### config.mk
export PLATFORM = ihp-sg13g2
export DESIGN_NAME = spi_mosi_burst_tx
export DESIGN_NICKNAME = d
export VERILOG_FILES = /design/src/rtl/spi_burst_pkg.sv /design/src/rtl/spi_word_serializer.sv /design/src/rtl/spi_mosi_burst_tx.sv
export SDC_FILE = /design/constraint.sdc
export NUM_CORES = 1
export LEC_CHECK = 0
export BUFFER_PORTS_ARGS = -buffer_cell sg13g2_buf_4
export CELL_PAD_IN_SITES_DETAIL_PLACEMENT = 1
export CELL_PAD_IN_SITES_GLOBAL_PLACEMENT = 1
export CORE_MARGIN = 25
export CORE_UTILIZATION = 50
export CTS_CLUSTER_SIZE = 5
export DETAILED_ROUTE_END_ITERATION = 7
export PLACE_DENSITY_LB_ADDON = 0.08
export SETUP_SLACK_MARGIN = 0.1
export SLEW_MARGIN = 0
export SYNTH_ARGS = -nofsm -noshare
export SYNTH_HDL_FRONTEND = slang
export SYNTH_SLANG_ARGS = --single-unit
### constraint.sdc
create_clock -name i_SCK -period 1.9 [get_ports i_SCK]
set_input_delay 0.095 -clock i_SCK [delete_from_list [all_inputs] [get_ports i_SCK]]
set_output_delay 0.095 -clock i_SCK [all_outputs]
set_load 0.02 [all_outputs]
### src/rtl/spi_burst_pkg.sv
// Shared definitions for the SPI MOSI burst transmitter.
//   burst_state_e : burst FSM states
//   cnt_width()   : counter width for a given number of distinct values (never below 1)
//   DefaultWidth / DefaultN : word size and burst depth used by the OLED sequencer
package spi_burst_pkg;

  localparam int unsigned DefaultWidth = 8;
  localparam int unsigned DefaultN     = 8;

  typedef enum logic [1:0] {
    StIdle,
    StShift,
    StGap,
    StDone
  } burst_state_e;

  // Width needed to hold num_values distinct values; a zero-width counter is widened to 1.
  function automatic int unsigned cnt_width(input int unsigned num_values);
    return (num_values <= 1) ? 1 : $clog2(num_values);
  endfunction

endpackage

### src/rtl/spi_word_serializer.sv
// WIDTH-bit load/shift register that presents one bit of a word per shift.
//   clk_i    : clock
//   rst_ni   : asynchronous active-low reset
//   load_i   : load data_i into the shift register (wins over shift_i)
//   data_i   : word to load
//   shift_i  : advance to the next bit
//   serial_o : current bit (MSB or LSB end, selected by LSB_FIRST)
module spi_word_serializer #(
  parameter int unsigned WIDTH     = 8,
  parameter bit          LSB_FIRST = 1'b0
) (
  input  logic             clk_i,
  input  logic             rst_ni,
  input  logic             load_i,
  input  logic [WIDTH-1:0] data_i,
  input  logic             shift_i,
  output logic             serial_o
);

  logic [WIDTH-1:0] sr_q;

  always_ff @(posedge clk_i or negedge rst_ni) begin
    if (!rst_ni) begin
      sr_q <= '0;
    end else if (load_i) begin
      sr_q <= data_i;
    end else if (shift_i) begin
      sr_q <= LSB_FIRST ? (sr_q >> 1) : (sr_q << 1);
    end
  end

  assign serial_o = LSB_FIRST ? sr_q[0] : sr_q[WIDTH-1];

endmodule

### src/rtl/spi_mosi_burst_tx.sv
// SPI MOSI burst transmitter: latches up to N words with per-word D/C flags on a start
// request and shifts them out back-to-back under one chip-select window.
//   i_SCK / i_RST_N : clock, asynchronous active-low reset
//   i_START         : start request, accepted in idle or done
//   i_DATA / i_DC   : words (word 0 first) and their D/C flags
//   i_N_TRANSMIT    : words to send, clamped to N
//   o_MOSI, o_CS, o_DC : serial data, active-low chip select, D/C of current word
//   o_BUSY, o_DONE, o_FINAL_BYTE : burst active, end pulse, last word shifting
// All outputs are registered from the current FSM state, so they lag the state by one cycle.
// Optional feature: define SPI_BURST_CS_TOGGLE_EN to raise o_CS during every inter-word gap
// (a one-cycle gap is forced when GAP_CYCLES is 0).
module spi_mosi_burst_tx
  import spi_burst_pkg::*;
#(
  parameter int unsigned WIDTH      = DefaultWidth,
  parameter int unsigned N          = DefaultN,
  parameter int unsigned GAP_CYCLES = 0,
  parameter bit          LSB_FIRST  = 1'b0
) (
  input  logic                   i_SCK,
  input  logic                   i_RST_N,
  input  logic                   i_START,
  input  logic [WIDTH*N-1:0]     i_DATA,
  input  logic [N-1:0]           i_DC,
  input  logic [$clog2(N+1)-1:0] i_N_TRANSMIT,
  output logic                   o_MOSI,
  output logic                   o_CS,
  output logic                   o_DC,
  output logic                   o_BUSY,
  output logic                   o_DONE,
  output logic                   o_FINAL_BYTE
);

  localparam int unsigned CW = $clog2(N + 1);
  localparam int unsigned BW = cnt_width(WIDTH);
`ifdef SPI_BURST_CS_TOGGLE_EN
  localparam bit          CsToggle = 1'b1;
  localparam int unsigned EffGap   = (GAP_CYCLES == 0) ? 1 : GAP_CYCLES;
`else
  localparam bit          CsToggle = 1'b0;
  localparam int unsigned EffGap   = GAP_CYCLES;
`endif
  localparam int unsigned GW      = cnt_width(EffGap + 1);
  localparam int unsigned GapLast = (EffGap > 0) ? EffGap - 1 : 0;

  localparam logic [BW-1:0] BitLastC = BW'(WIDTH - 1);
  localparam logic [GW-1:0] GapLastC = GW'(GapLast);
  localparam logic [CW-1:0] NC       = CW'(N);

  burst_state_e       state_q, state_d;
  logic [BW-1:0]      bit_cnt_q, bit_cnt_d;
  logic [CW-1:0]      word_idx_q, word_idx_d;
  logic [GW-1:0]      gap_cnt_q, gap_cnt_d;
  logic [CW-1:0]      count_q, count_clamped;
  logic [WIDTH*N-1:0] data_q;
  logic [N-1:0]       dc_flags_q;
  logic               latch;

  logic               ser_load, ser_shift, ser_bit;
  logic [WIDTH-1:0]   ser_word;

  logic [CW-1:0]      next_idx;
  logic               last_word;

  logic mosi_q, cs_q, dc_q, busy_q, done_q, final_q;

  function automatic logic [WIDTH-1:0] word_at(input logic [WIDTH*N-1:0] d,
                                               input logic [CW-1:0]      idx);
    logic [WIDTH-1:0] w;
    w = '0;
    for (int unsigned k = 0; k < N; k++) begin
      if (idx == CW'(k)) w = d[k*WIDTH +: WIDTH];
    end
    return w;
  endfunction

  function automatic logic flag_at(input logic [N-1:0] f, input logic [CW-1:0] idx);
    logic b;
    b = 1'b0;
    for (int unsigned k = 0; k < N; k++) begin
      if (idx == CW'(k)) b = f[k];
    end
    return b;
  endfunction

  assign count_clamped = (i_N_TRANSMIT > NC) ? NC : i_N_TRANSMIT;
  assign next_idx      = word_idx_q + CW'(1);
  assign last_word     = (next_idx == count_q);

  // Next-state logic: FSM, counters and serializer control.
  always_comb begin
    state_d    = state_q;
    bit_cnt_d  = bit_cnt_q;
    word_idx_d = word_idx_q;
    gap_cnt_d  = gap_cnt_q;
    latch      = 1'b0;
    ser_load   = 1'b0;
    ser_shift  = 1'b0;
    ser_word   = '0;

    unique case (state_q)
      StIdle, StDone: begin
        if (i_START) begin
          latch = 1'b1;
          if (count_clamped == '0) begin
            state_d = StDone;
          end else begin
            state_d    = StShift;
            bit_cnt_d  = '0;
            word_idx_d = '0;
            ser_load   = 1'b1;
            ser_word   = i_DATA[WIDTH-1:0];
          end
        end else if (state_q == StDone) begin
          state_d = StIdle;
        end
      end

      StShift: begin
        if (bit_cnt_q == BitLastC) begin
          bit_cnt_d = '0;
          if (last_word) begin
            state_d = StDone;
          end else if (EffGap > 0) begin
            state_d   = StGap;
            gap_cnt_d = '0;
          end else begin
            // Zero-gap streaming: next word loads on the edge that ends this one.
            word_idx_d = next_idx;
            ser_load   = 1'b1;
            ser_word   = word_at(data_q, next_idx);
          end
        end else begin
          bit_cnt_d = bit_cnt_q + 1'b1;
          ser_shift = 1'b1;
        end
      end

      StGap: begin
        if (gap_cnt_q == GapLastC) begin
          state_d    = StShift;
          gap_cnt_d  = '0;
          word_idx_d = next_idx;
          ser_load   = 1'b1;
          ser_word   = word_at(data_q, next_idx);
        end else begin
          gap_cnt_d = gap_cnt_q + 1'b1;
        end
      end

      default: state_d = StIdle;
    endcase
  end

  always_ff @(posedge i_SCK or negedge i_RST_N) begin
    if (!i_RST_N) begin
      state_q    <= StIdle;
      bit_cnt_q  <= '0;
      word_idx_q <= '0;
      gap_cnt_q  <= '0;
      count_q    <= '0;
      data_q     <= '0;
      dc_flags_q <= '0;
    end else begin
      state_q    <= state_d;
      bit_cnt_q  <= bit_cnt_d;
      word_idx_q <= word_idx_d;
      gap_cnt_q  <= gap_cnt_d;
      if (latch) begin
        count_q    <= count_clamped;
        data_q     <= i_DATA;
        dc_flags_q <= i_DC;
      end
    end
  end

  spi_word_serializer #(
    .WIDTH     (WIDTH),
    .LSB_FIRST (LSB_FIRST)
  ) u_serializer (
    .clk_i    (i_SCK),
    .rst_ni   (i_RST_N),
    .load_i   (ser_load),
    .data_i   (ser_word),
    .shift_i  (ser_shift),
    .serial_o (ser_bit)
  );

  // Output registers: a pure function of the current state, one cycle behind it.
  always_ff @(posedge i_SCK or negedge i_RST_N) begin
    if (!i_RST_N) begin
      mosi_q  <= 1'b0;
      cs_q    <= 1'b1;
      dc_q    <= 1'b0;
      busy_q  <= 1'b0;
      done_q  <= 1'b0;
      final_q <= 1'b0;
    end else begin
      mosi_q  <= (state_q == StShift) && ser_bit;
      cs_q    <= !((state_q == StShift) || ((state_q == StGap) && !CsToggle));
      busy_q  <= (state_q == StShift) || (state_q == StGap);
      done_q  <= (state_q == StDone);
      final_q <= (state_q == StShift) && last_word;
      // During a gap word_idx_q still points at the word just sent.
      if ((state_q == StShift) || (state_q == StGap)) begin
        dc_q <= flag_at(dc_flags_q, word_idx_q);
      end
    end
  end

  assign o_MOSI       = mosi_q;
  assign o_CS         = cs_q;
  assign o_DC         = dc_q;
  assign o_BUSY       = busy_q;
  assign o_DONE       = done_q;
  assign o_FINAL_BYTE = final_q;

endmodule
==> flow_summary.json, run 1 <==
{
  "yosysSeqAreaShare": 0.572,
  "diodes": 0,
  "max_freq_mhz": 661,
  "yosys.area.top_type": "dfrbpq_1",
  "nNetsFinal": 661,
  "cts.clk_slew.worst_paths_ns": 0.04,
  "placedInstanceArea_mm2": 0.00980,
  "tns_ns": 0,
  "antenna_found_initial": 1,
  "drtIter0Drc": 210,
  "fillers": 896,
  "cts_setup_buffers": 0,
  "skew_ns": 0.00765,
  "critical-path-top-delay-family": "simple AND/OR/NAND/NOR gates",
  "post_cts_resize_count": 0,
  "grt.total_usage": 0.0827,
  "hold_class": "flip-flop to flip-flop",
  "cts_buffers": 17,
  "violations": "max-fanout violations",
  "p_per_area_mw_per_mm2": 676,
  "cpPeakStageDelay_ns": 0.24,
  "grt_pass1_wl_um": 30200,
  "fin_crit_sh": 0.796,
  "worst_slew_pin_slew_ns": 0.353,
  "wl_metal4_um": 266,
  "clk_path_buf_depth": 2,
  "ys_ff_latch": 99,
  "wl_metal3_um": 8020,
  "run_status": "finished with violations",
  "setup.worst_path.end": "u_serializer.sr_q[6]",
  "synth_area_leaders": "dfrbpq_1, mux2_1, mux4_1",
  "syn-cell-area_mm2": 0.00848,
  "finalSetupViolations": 0,
  "synthFlopType": "dfrbpq_1",
  "die_w_um": 180,
  "cp-start-kind": "flip-flop",
  "grt_overflow": 0,
  "drive_gt1_frac": 0.191,
  "drv_fanout": 1,
  "fin_area_mm2": 0.0116,
  "start_util": 0.509,
  "place_congestion": 0.497,
  "final_util": 0.695,
  "drt_pass1_iterations": 4,
  "clock_latency_ns": 0.34,
  "vias_per_cell": 6.23,
  "synthCells": 374,
  "die-area_mm2": 0.0325,
  "ir_worst_vdd_mv": 7.53,
  "worst_path_max_delay_cell": "nor4_2",
  "placementRows": 34,
  "synthToLayoutAreaGrowth_pct": 36.6,
  "synth_comb_area_leader": "multiplexers",
  "tapCellCount": 0,
  "postSynthNetCount": 453,
  "die_y_um": 180,
  "final_hold_viol_count": 0,
  "cp.arrival_ns": 1.72,
  "final_common_cell": "dfrbpq_1",
  "min_period_ns": 1.51,
  "synth.distinct_cells": 31,
  "slew_headroom": 0.859,
  "wl_per_cell_um": 33.4,
  "worstPathRequired_ns": 2.10,
  "synthSimpleGateAreaFrac": 0.0824,
  "cts_sinks": 99,
  "maxSlewViolCount": 0,
  "wirelength_um": 19800,
  "metal2_length_um": 11500,
  "ctsHoldBuffers": 81,
  "cp.depth": 8,
  "tritoncts": "built",
  "rsz0062_at_grt": "false",
  "final_cell_mix": "dfrbpq_1, buf_4, mux2_1",
  "muxShareOfSynthArea": 0.220,
  "r2r_end": "u_serializer.sr_q[6]",
  "grt_pass1_vias": 4060,
  "rrSetupSlack_ns": 0.39,
  "num_io_pins": 85,
  "core-area_mm2": 0.0167,
  "port_buffers": 84,
  "r2r_start": "word_idx_q[1]",
  "min_path_cells": 2,
  "p_leak_nw": 370,
  "yosysTopAreaCellShare": 0.572,
  "clockRootBuffer": "buf_4",
  "crit_path_end_kind": "flip-flop",
  "synth_compound_area_frac": 0.0744,
  "vias": 3697,
  "avgSynthCellArea_um2": 22.7,
  "cap_violations": 0,
  "drc_errors": 0,
  "ant_nets": 0,
  "synth_xor_area_frac": 0.00685,
  "crit_path_max_fanout": 7,
  "cts_htree_levels": 4,
  "crit_buf_inv": 2,
  "path_cells": "buf_1 -> nor2b_2 -> nand4_1 -> and4_1 -> nor4_2 -> buf_1 -> a22oi_1 -> a22oi_1",
  "yosysWarningCount": 1,
  "grt_start_max_net_pins": 17,
  "rr_worst_depth": 8,
  "crit_start": "word_idx_q[1]",
  "dp_hpwl_um": 13900,
  "crit_type": "flip-flop to flip-flop"
}
==> metal layers <==
layer / track usage / part of all wire / vias up
Metal5: 0 / 0 / -
Metal1: - / - / 1869
Metal4: 0 / 0.013 / 0
Metal3: 0.120 / 0.41 / 44
Metal2: 0.222 / 0.58 / 1784
==> kinds of logic after synthesis <==
group / after synthesis
flip-flops: 99
AO/OA/AOI/OAI: 60
XOR/XNOR: 4
AND/OR/NAND/NOR: 77
buffers and inverters: 41
multiplexers: 93
==> report_power, final <==
part           internal [mW]  switching (mW)  total [mW]
registers               4.11           0.389        4.50
clock network          0.657           0.541        1.20
logic                   1.22           0.923        2.14
total                   5.98            1.85        7.83
==> worst min-delay path by stage <==
stage	startpoint	end	slack [ns]
2_1_floorplan	i_RST_N	bit_cnt_q[0]	0.19
3_3_place_gp	i_N_TRANSMIT[2]	count_q[2]	0.28
3_5_place_dp	i_N_TRANSMIT[2]	count_q[2]	0.28
4_1_cts	i_START	state_q[1]	0.30
5_1_grt	i_DC[0]	dc_flags_q[0]	0.29
6_report	u_serializer.sr_q[7]	o_MOSI	0.29
==> synthesized netlist by cell type, drive strengths merged, types with 7 or more instances <==
cell type,count
nor2,11
nand2,15
nor2b,7
nand3,17
o21ai,17
a22oi,29
mux2,84
buf,27
mux4,9
a21o,8
dfrbpq,99
inv,14
==> worst reg2reg max path, stage delays in order (launching register included) <==
cell	delay (ns)
dfrbpq_1	0.22
buf_1	0.14
nor2b_2	0.07
nand4_1	0.15
and4_1	0.13
nor4_2	0.24
buf_1	0.22
a22oi_1	0.10
a22oi_1	0.10
==> through the flow <==
| stage | cells | total power [mW] | setup WS [ns] | hold WS, ns |
|---|---|---|---|---|
| final | 593 | 7.83 | 0.387 | 0.292 |
| after global routing | 593 | 8.19 | 0.233 | 0.291 |
| after floorplan | 374 | 5.92 | 0.614 | 0.192 |
| after CTS | 593 | 7.80 | 0.414 | 0.300 |
| after global placement | 482 | 6.42 | 0.489 | 0.277 |
| after detailed placement | 482 | 6.51 | 0.428 | 0.280 |
==> area by class of cell <==
| class | count | area [um^2] | share of cell area |
|---|---|---|---|
| clock inverter | 13 | 70.8 | 0.00611 |
| clock buffer | 17 | 392 | 0.0338 |
| multi-input combinational | 234 | 3260 | 0.281 |
| timing repair buffer | 216 | 2940 | 0.254 |
| inverter | 14 | 78.0 | 0.00674 |
| sequential | 99 | 4850 | 0.419 |
==> flip-flops by register name (all words and copies together) (netlist names), 2 cells and up <==
register and cells:
bit_cnt_q 3, count_q 4, data_q 64, dc_flags_q 8, state_q 2, u_serializer.sr_q 8
word_idx_q 4
Power figures use the tool's default switching activity.
==> run 2: changes to the inputs <==
CORE_UTILIZATION = 47   (was 50)
clock period = 1.55 ns   (was 1.9 ns; I/O delays follow)
==> run 2 against run 1 <==
The flow still finishes with violations (max-fanout violations); combinational power rose by 22%; non-clock buffer count rose by 4; power rose by 22%; wire length fell by 2.3%; clock-buffer cell count did not move; clock power rose by 22%; utilization fell by 3.8 points; flip-flop and latch count did not move; hold slack got worse by 0.17 ns; first-iteration DRC count fell by 12%; fmax rose by 9.3%; largest power group unchanged.
==> flow_summary.json, run 2 (synthesized netlist as in run 1, its figures left out) <==
{
  "run_status": "finished with violations",
  "violations": "max-fanout violations",
  "wl_metal4_um": 223,
  "synthToLayoutAreaGrowth_pct": 36.9,
  "drtIter0Drc": 184,
  "die-area_mm2": 0.0340,
  "crit_start": "word_idx_q[1]",
  "cp-start-kind": "flip-flop",
  "hold_class": "input pin to async pin",
  "die_w_um": 184,
  "fin_area_mm2": 0.0116,
  "drive_gt1_frac": 0.199,
  "clockRootBuffer": "buf_4",
  "vias": 3619,
  "crit_type": "flip-flop to flip-flop",
  "finalSetupViolations": 0,
  "final_hold_viol_count": 0,
  "place_congestion": 0.504,
  "core-area_mm2": 0.0177,
  "worst_slew_pin_slew_ns": 0.269,
  "final_cell_mix": "dfrbpq_1, buf_4, mux2_1",
  "port_buffers": 84,
  "maxSlewViolCount": 0,
  "drc_errors": 0,
  "placementRows": 35,
  "p_leak_nw": 430,
  "ant_nets": 0,
  "drt_pass1_iterations": 4,
  "clk_path_buf_depth": 2,
  "regMostFlops": "data_q",
  "worstPathRequired_ns": 1.76,
  "die_y_um": 184,
  "rsz0062_at_grt": "true",
  "wl_metal3_um": 7950,
  "nNetsFinal": 665,
  "cp.arrival_ns": 1.59,
  "fillers": 976,
  "ir_worst_vdd_mv": 12.0,
  "grt_pass1_wl_um": 29800,
  "largestRegisters": "data_q: 64 flops, dc_flags_q: 8 flops, u_serializer.sr_q: 8 flops",
  "grt_pass1_vias": 3995,
  "num_io_pins": 85,
  "start_util": 0.480,
  "cts_buffers": 17,
  "diodes": 0,
  "final_common_cell": "dfrbpq_1",
  "min_period_ns": 1.38,
  "crit_path_end_kind": "flip-flop",
  "grt.total_usage": 0.0789,
  "p_total_mw": 9.58,
  "tapCellCount": 0,
  "grt_start_max_net_pins": 17,
  "p_per_area_mw_per_mm2": 825,
  "fin_crit_sh": 0.893,
  "cap_violations": 0,
  "top_layer_used": "Metal4",
  "crit_path_max_fanout": 8,
  "antenna_found_initial": 0,
  "metal2_length_um": 11200,
  "placedInstanceArea_mm2": 0.00981,
  "wl_per_cell_um": 32.4,
  "vias_per_cell": 6.06,
  "drv_fanout": 1,
  "slew_headroom": 0.893,
  "tritoncts": "built",
  "cts_htree_levels": 4,
  "dp_hpwl_um": 14100,
  "cts_sinks": 99,
  "clock_latency_ns": 0.34,
  "r2r_start": "word_idx_q[1]",
  "skew_ns": 0.00337,
  "largest_reg_flops": 64,
  "tns_ns": 0,
  "grt_overflow": 0,
  "wirelength_um": 19300,
  "cts.clk_slew.worst_paths_ns": 0.04,
  "max_freq_mhz": 723
}
==> run 2: changes by cell type in the layout (fill, tap and decap cells not counted), sizes merged <==
cell	previous run	this run
buf	152	157
dlygate4sd3	81	80
==> run 2: layout make-up <==
| cell class | instances | area (um^2) | share of cell area |
|---|---|---|---|
| sequential | 99 | 4850 | 0.418 |
| multi-input combinational | 234 | 3260 | 0.281 |
| timing repair buffer | 220 | 2960 | 0.255 |
| clock buffer | 17 | 392 | 0.0338 |
| inverter | 14 | 78.0 | 0.00672 |
| clock inverter | 13 | 70.8 | 0.00609 |
==> run 2: final timing paths <==
check	endpoint	slack (ns)	cells past startpoint
hold / removal	data_q[15]	0.12	2
max in group asynchronous	dc_flags_q[2]	1.03	3
hold reg to reg	o_MOSI	0.29	2
min in group i_SCK	o_MOSI	0.29	2
setup / recovery	u_serializer.sr_q[1]	0.17	7
setup reg to reg	u_serializer.sr_q[1]	0.17	7
==> run 2: timing repair <==
item                       4_1_cts  5_1_grt
gates resized for setup          2        7
pin swaps                        0        2
setup endpoints to repair        6       12
hold endpoints to repair        85        0
setup buffers                    0        1
hold buffers                    80        0
==> run 2: power breakdown <==
group | switching [mW] | internal, mW
clock network | 0.654 | 0.804
logic | 1.11 | 1.51
registers | 0.463 | 5.03
total | 2.23 | 7.35
==> run 2: critical path, cell delays in order (launching register included) <==
cell and delay [ns]:
dfrbpq_1 0.25, buf_2 0.19, buf_2 0.19, mux2_1 0.19, a221oi_1 0.13, nor3_1 0.07, o21ai_1 0.13, a22oi_1 0.11
==> run 2: stage by stage <==
stage,utilization,hold WS (ns),setup WS [ns],instances
3_3_place_gp,0.556,0.259,0.134,486
6_report,0.658,0.125,0.166,597
4_1_cts,0.656,0.115,0.0945,596
2_1_floorplan,-,0.175,0.264,374
3_5_place_dp,0.556,0.262,0.0555,486
5_1_grt,0.658,0.112,0.0852,597
==> run 2: routing by layer <==
metal   track usage  vias to the layer above
Metal5            0                        -
Metal4            0                        0
Metal3        0.115                       42
Metal2        0.212                     1699
Metal1            -                     1878
==> run 3: changes to the inputs <==
CORE_UTILIZATION = 50   (was 47)
clock period = 1.8 ns   (was 1.55 ns; I/O delays follow)
==> run 3 against run 2 <==
Critical path type unchanged; largest power group unchanged; sequential power down 14%; sequential share of layout area up 0.056 points; non-clock buffer count down 3; the flow still finishes with violations (max-fanout violations); register-to-register slack better by 0.04 ns; combinational power down 13%; clock skew up 0.0060 ns; clock-buffer cell count unchanged; hold slack better by 0.18 ns; design area down 0.17%.
==> flow_summary.json, run 3 (synthesized netlist as in run 1, its figures left out) <==
{
  "num_io_pins": 85,
  "antenna_found_initial": 0,
  "max_freq_mhz": 628,
  "final_hold_viol_count": 0,
  "post_cts_resize_count": 0,
  "fin_crit_sh": 0.885,
  "grt_overflow": 0,
  "cp.arrival_ns": 1.81,
  "fin_area_mm2": 0.0116,
  "crit_type": "flip-flop to flip-flop",
  "clk_path_buf_depth": 2,
  "skew_ns": 0.00938,
  "crit_path_max_fanout": 8,
  "ir_worst_vdd_mv": 27.9,
  "clockRootBuffer": "buf_4",
  "largest_reg_flops": 64,
  "grt.total_usage": 0.0856,
  "nNetsFinal": 662,
  "violations": "max-fanout violations",
  "clock_latency_ns": 0.34,
  "dpl.cell_count": 482,
  "maxSlewViolCount": 0,
  "cts_buffers": 17,
  "die-area_mm2": 0.0325,
  "min_period_ns": 1.59,
  "tns_ns": 0,
  "final_cell_mix": "dfrbpq_1, buf_4, mux2_1",
  "vias": 3781,
  "cap_violations": 0,
  "grt_start_max_net_pins": 17,
  "tritoncts": "built",
  "slew_headroom": 0.872,
  "final_cells": 594,
  "regMostFlops": "data_q",
  "cts_sinks": 99,
  "placedInstanceArea_mm2": 0.00980,
  "ant_nets": 0,
  "start_util": 0.509,
  "place_congestion": 0.505,
  "worstPathRequired_ns": 2.01,
  "run_status": "finished with violations",
  "hold_slack_ns": 0.305,
  "synthToLayoutAreaGrowth_pct": 36.7,
  "drtIter0Drc": 219,
  "cp-start-kind": "flip-flop",
  "core-area_mm2": 0.0167,
  "port_buffers": 84,
  "placementRows": 34,
  "worst_slew_pin_slew_ns": 0.320,
  "fillers": 898,
  "cts.clk_slew.worst_paths_ns": 0.04,
  "grt_pass1_wl_um": 31700,
  "drt_pass1_iterations": 4,
  "crit_path_end_kind": "flip-flop",
  "final_util": 0.696,
  "die_y_um": 180,
  "vias_per_cell": 6.37,
  "largestRegisters": "data_q: 64 flops, dc_flags_q: 8 flops, u_serializer.sr_q: 8 flops",
  "tapCellCount": 0,
  "wirelength_um": 20500,
  "diodes": 0,
  "finalSetupViolations": 0,
  "p_per_area_mw_per_mm2": 716,
  "grt_pass1_vias": 4118,
  "drive_gt1_frac": 0.190,
  "cts_htree_levels": 4,
  "die_w_um": 180,
  "wl_per_cell_um": 34.5,
  "hold_class": "flip-flop to flip-flop",
  "final_common_cell": "dfrbpq_1",
  "rsz0062_at_grt": "false",
  "p_leak_nw": 369,
  "drc_errors": 0,
  "drv_fanout": 1,
  "dp_hpwl_um": 13600
}
-- run 3: cell types whose count changed in the layout (fill, tap and decap cells not counted), sizes merged --
| cell | previous run | this run |
|---|---|---|
| dlygate4sd3 | 80 | 81 |
| buf | 157 | 153 |
-- run 3: worst paths after layout --
check | cells past startpoint | slack (ns) | end | startpoint
worst min-delay path | 2 | 0.30 | o_MOSI | u_serializer.sr_q[7]
max in group asynchronous | 5 | 0.87 | data_q[10] | i_RST_N
worst max-delay path | 7 | 0.21 | u_serializer.sr_q[3] | word_idx_q[2]
worst max register to register | 7 | 0.21 | u_serializer.sr_q[3] | word_idx_q[2]
worst min register to register | 2 | 0.30 | o_MOSI | u_serializer.sr_q[7]
min in group asynchronous | 2 | 0.33 | data_q[35] | i_RST_N
-- run 3: worst max-delay path, stage by stage, from the launching register on --
cell	delay (ns)
dfrbpq_1	0.30
nand3_1	0.23
xnor2_1	0.22
nor2b_1	0.18
a21o_1	0.18
buf_1	0.16
a21o_1	0.13
a22oi_1	0.07
-- run 3: where the power goes --
part | switching [mW] | total (mW) | internal [mW]
combinational | 0.989 | 2.28 | 1.29
clock | 0.575 | 1.27 | 0.693
sequential | 0.418 | 4.75 | 4.33
total | 1.98 | 8.30 | 6.31
-- run 3: per-layer routing --
metal	wire, um	vias up	track usage
Metal2	11800	1837	0.231
Metal5	8	-	0
Metal1	-	1869	-
Metal4	412	4	0.00108
Metal3	8310	71	0.122
-- run 3: stage by stage --
step	setup slack (ns)	total power, mW
2_1_floorplan	0.514	6.25
3_3_place_gp	0.339	6.78
3_5_place_dp	0.276	6.84
4_1_cts	0.264	8.20
5_1_grt	0.114	8.67
6_report	0.207	8.30
-- run 3: cell type report --
class / count / area (um^2) / share of cell area
Multi-Input combinational cell: 234 / 3260 / 0.281
Inverter: 14 / 78.0 / 0.00673
Sequential cell: 99 / 4850 / 0.418
Timing Repair Buffer: 217 / 2940 / 0.254
Clock buffer: 17 / 392 / 0.0338
Clock inverter: 13 / 70.8 / 0.00611
-- run 3: repair_timing --
item,4_1_cts,5_1_grt
hold buffers,81,0
endpoints found under the setup margin,0,1
setup buffers,0,1
endpoints found under the hold margin,85,0
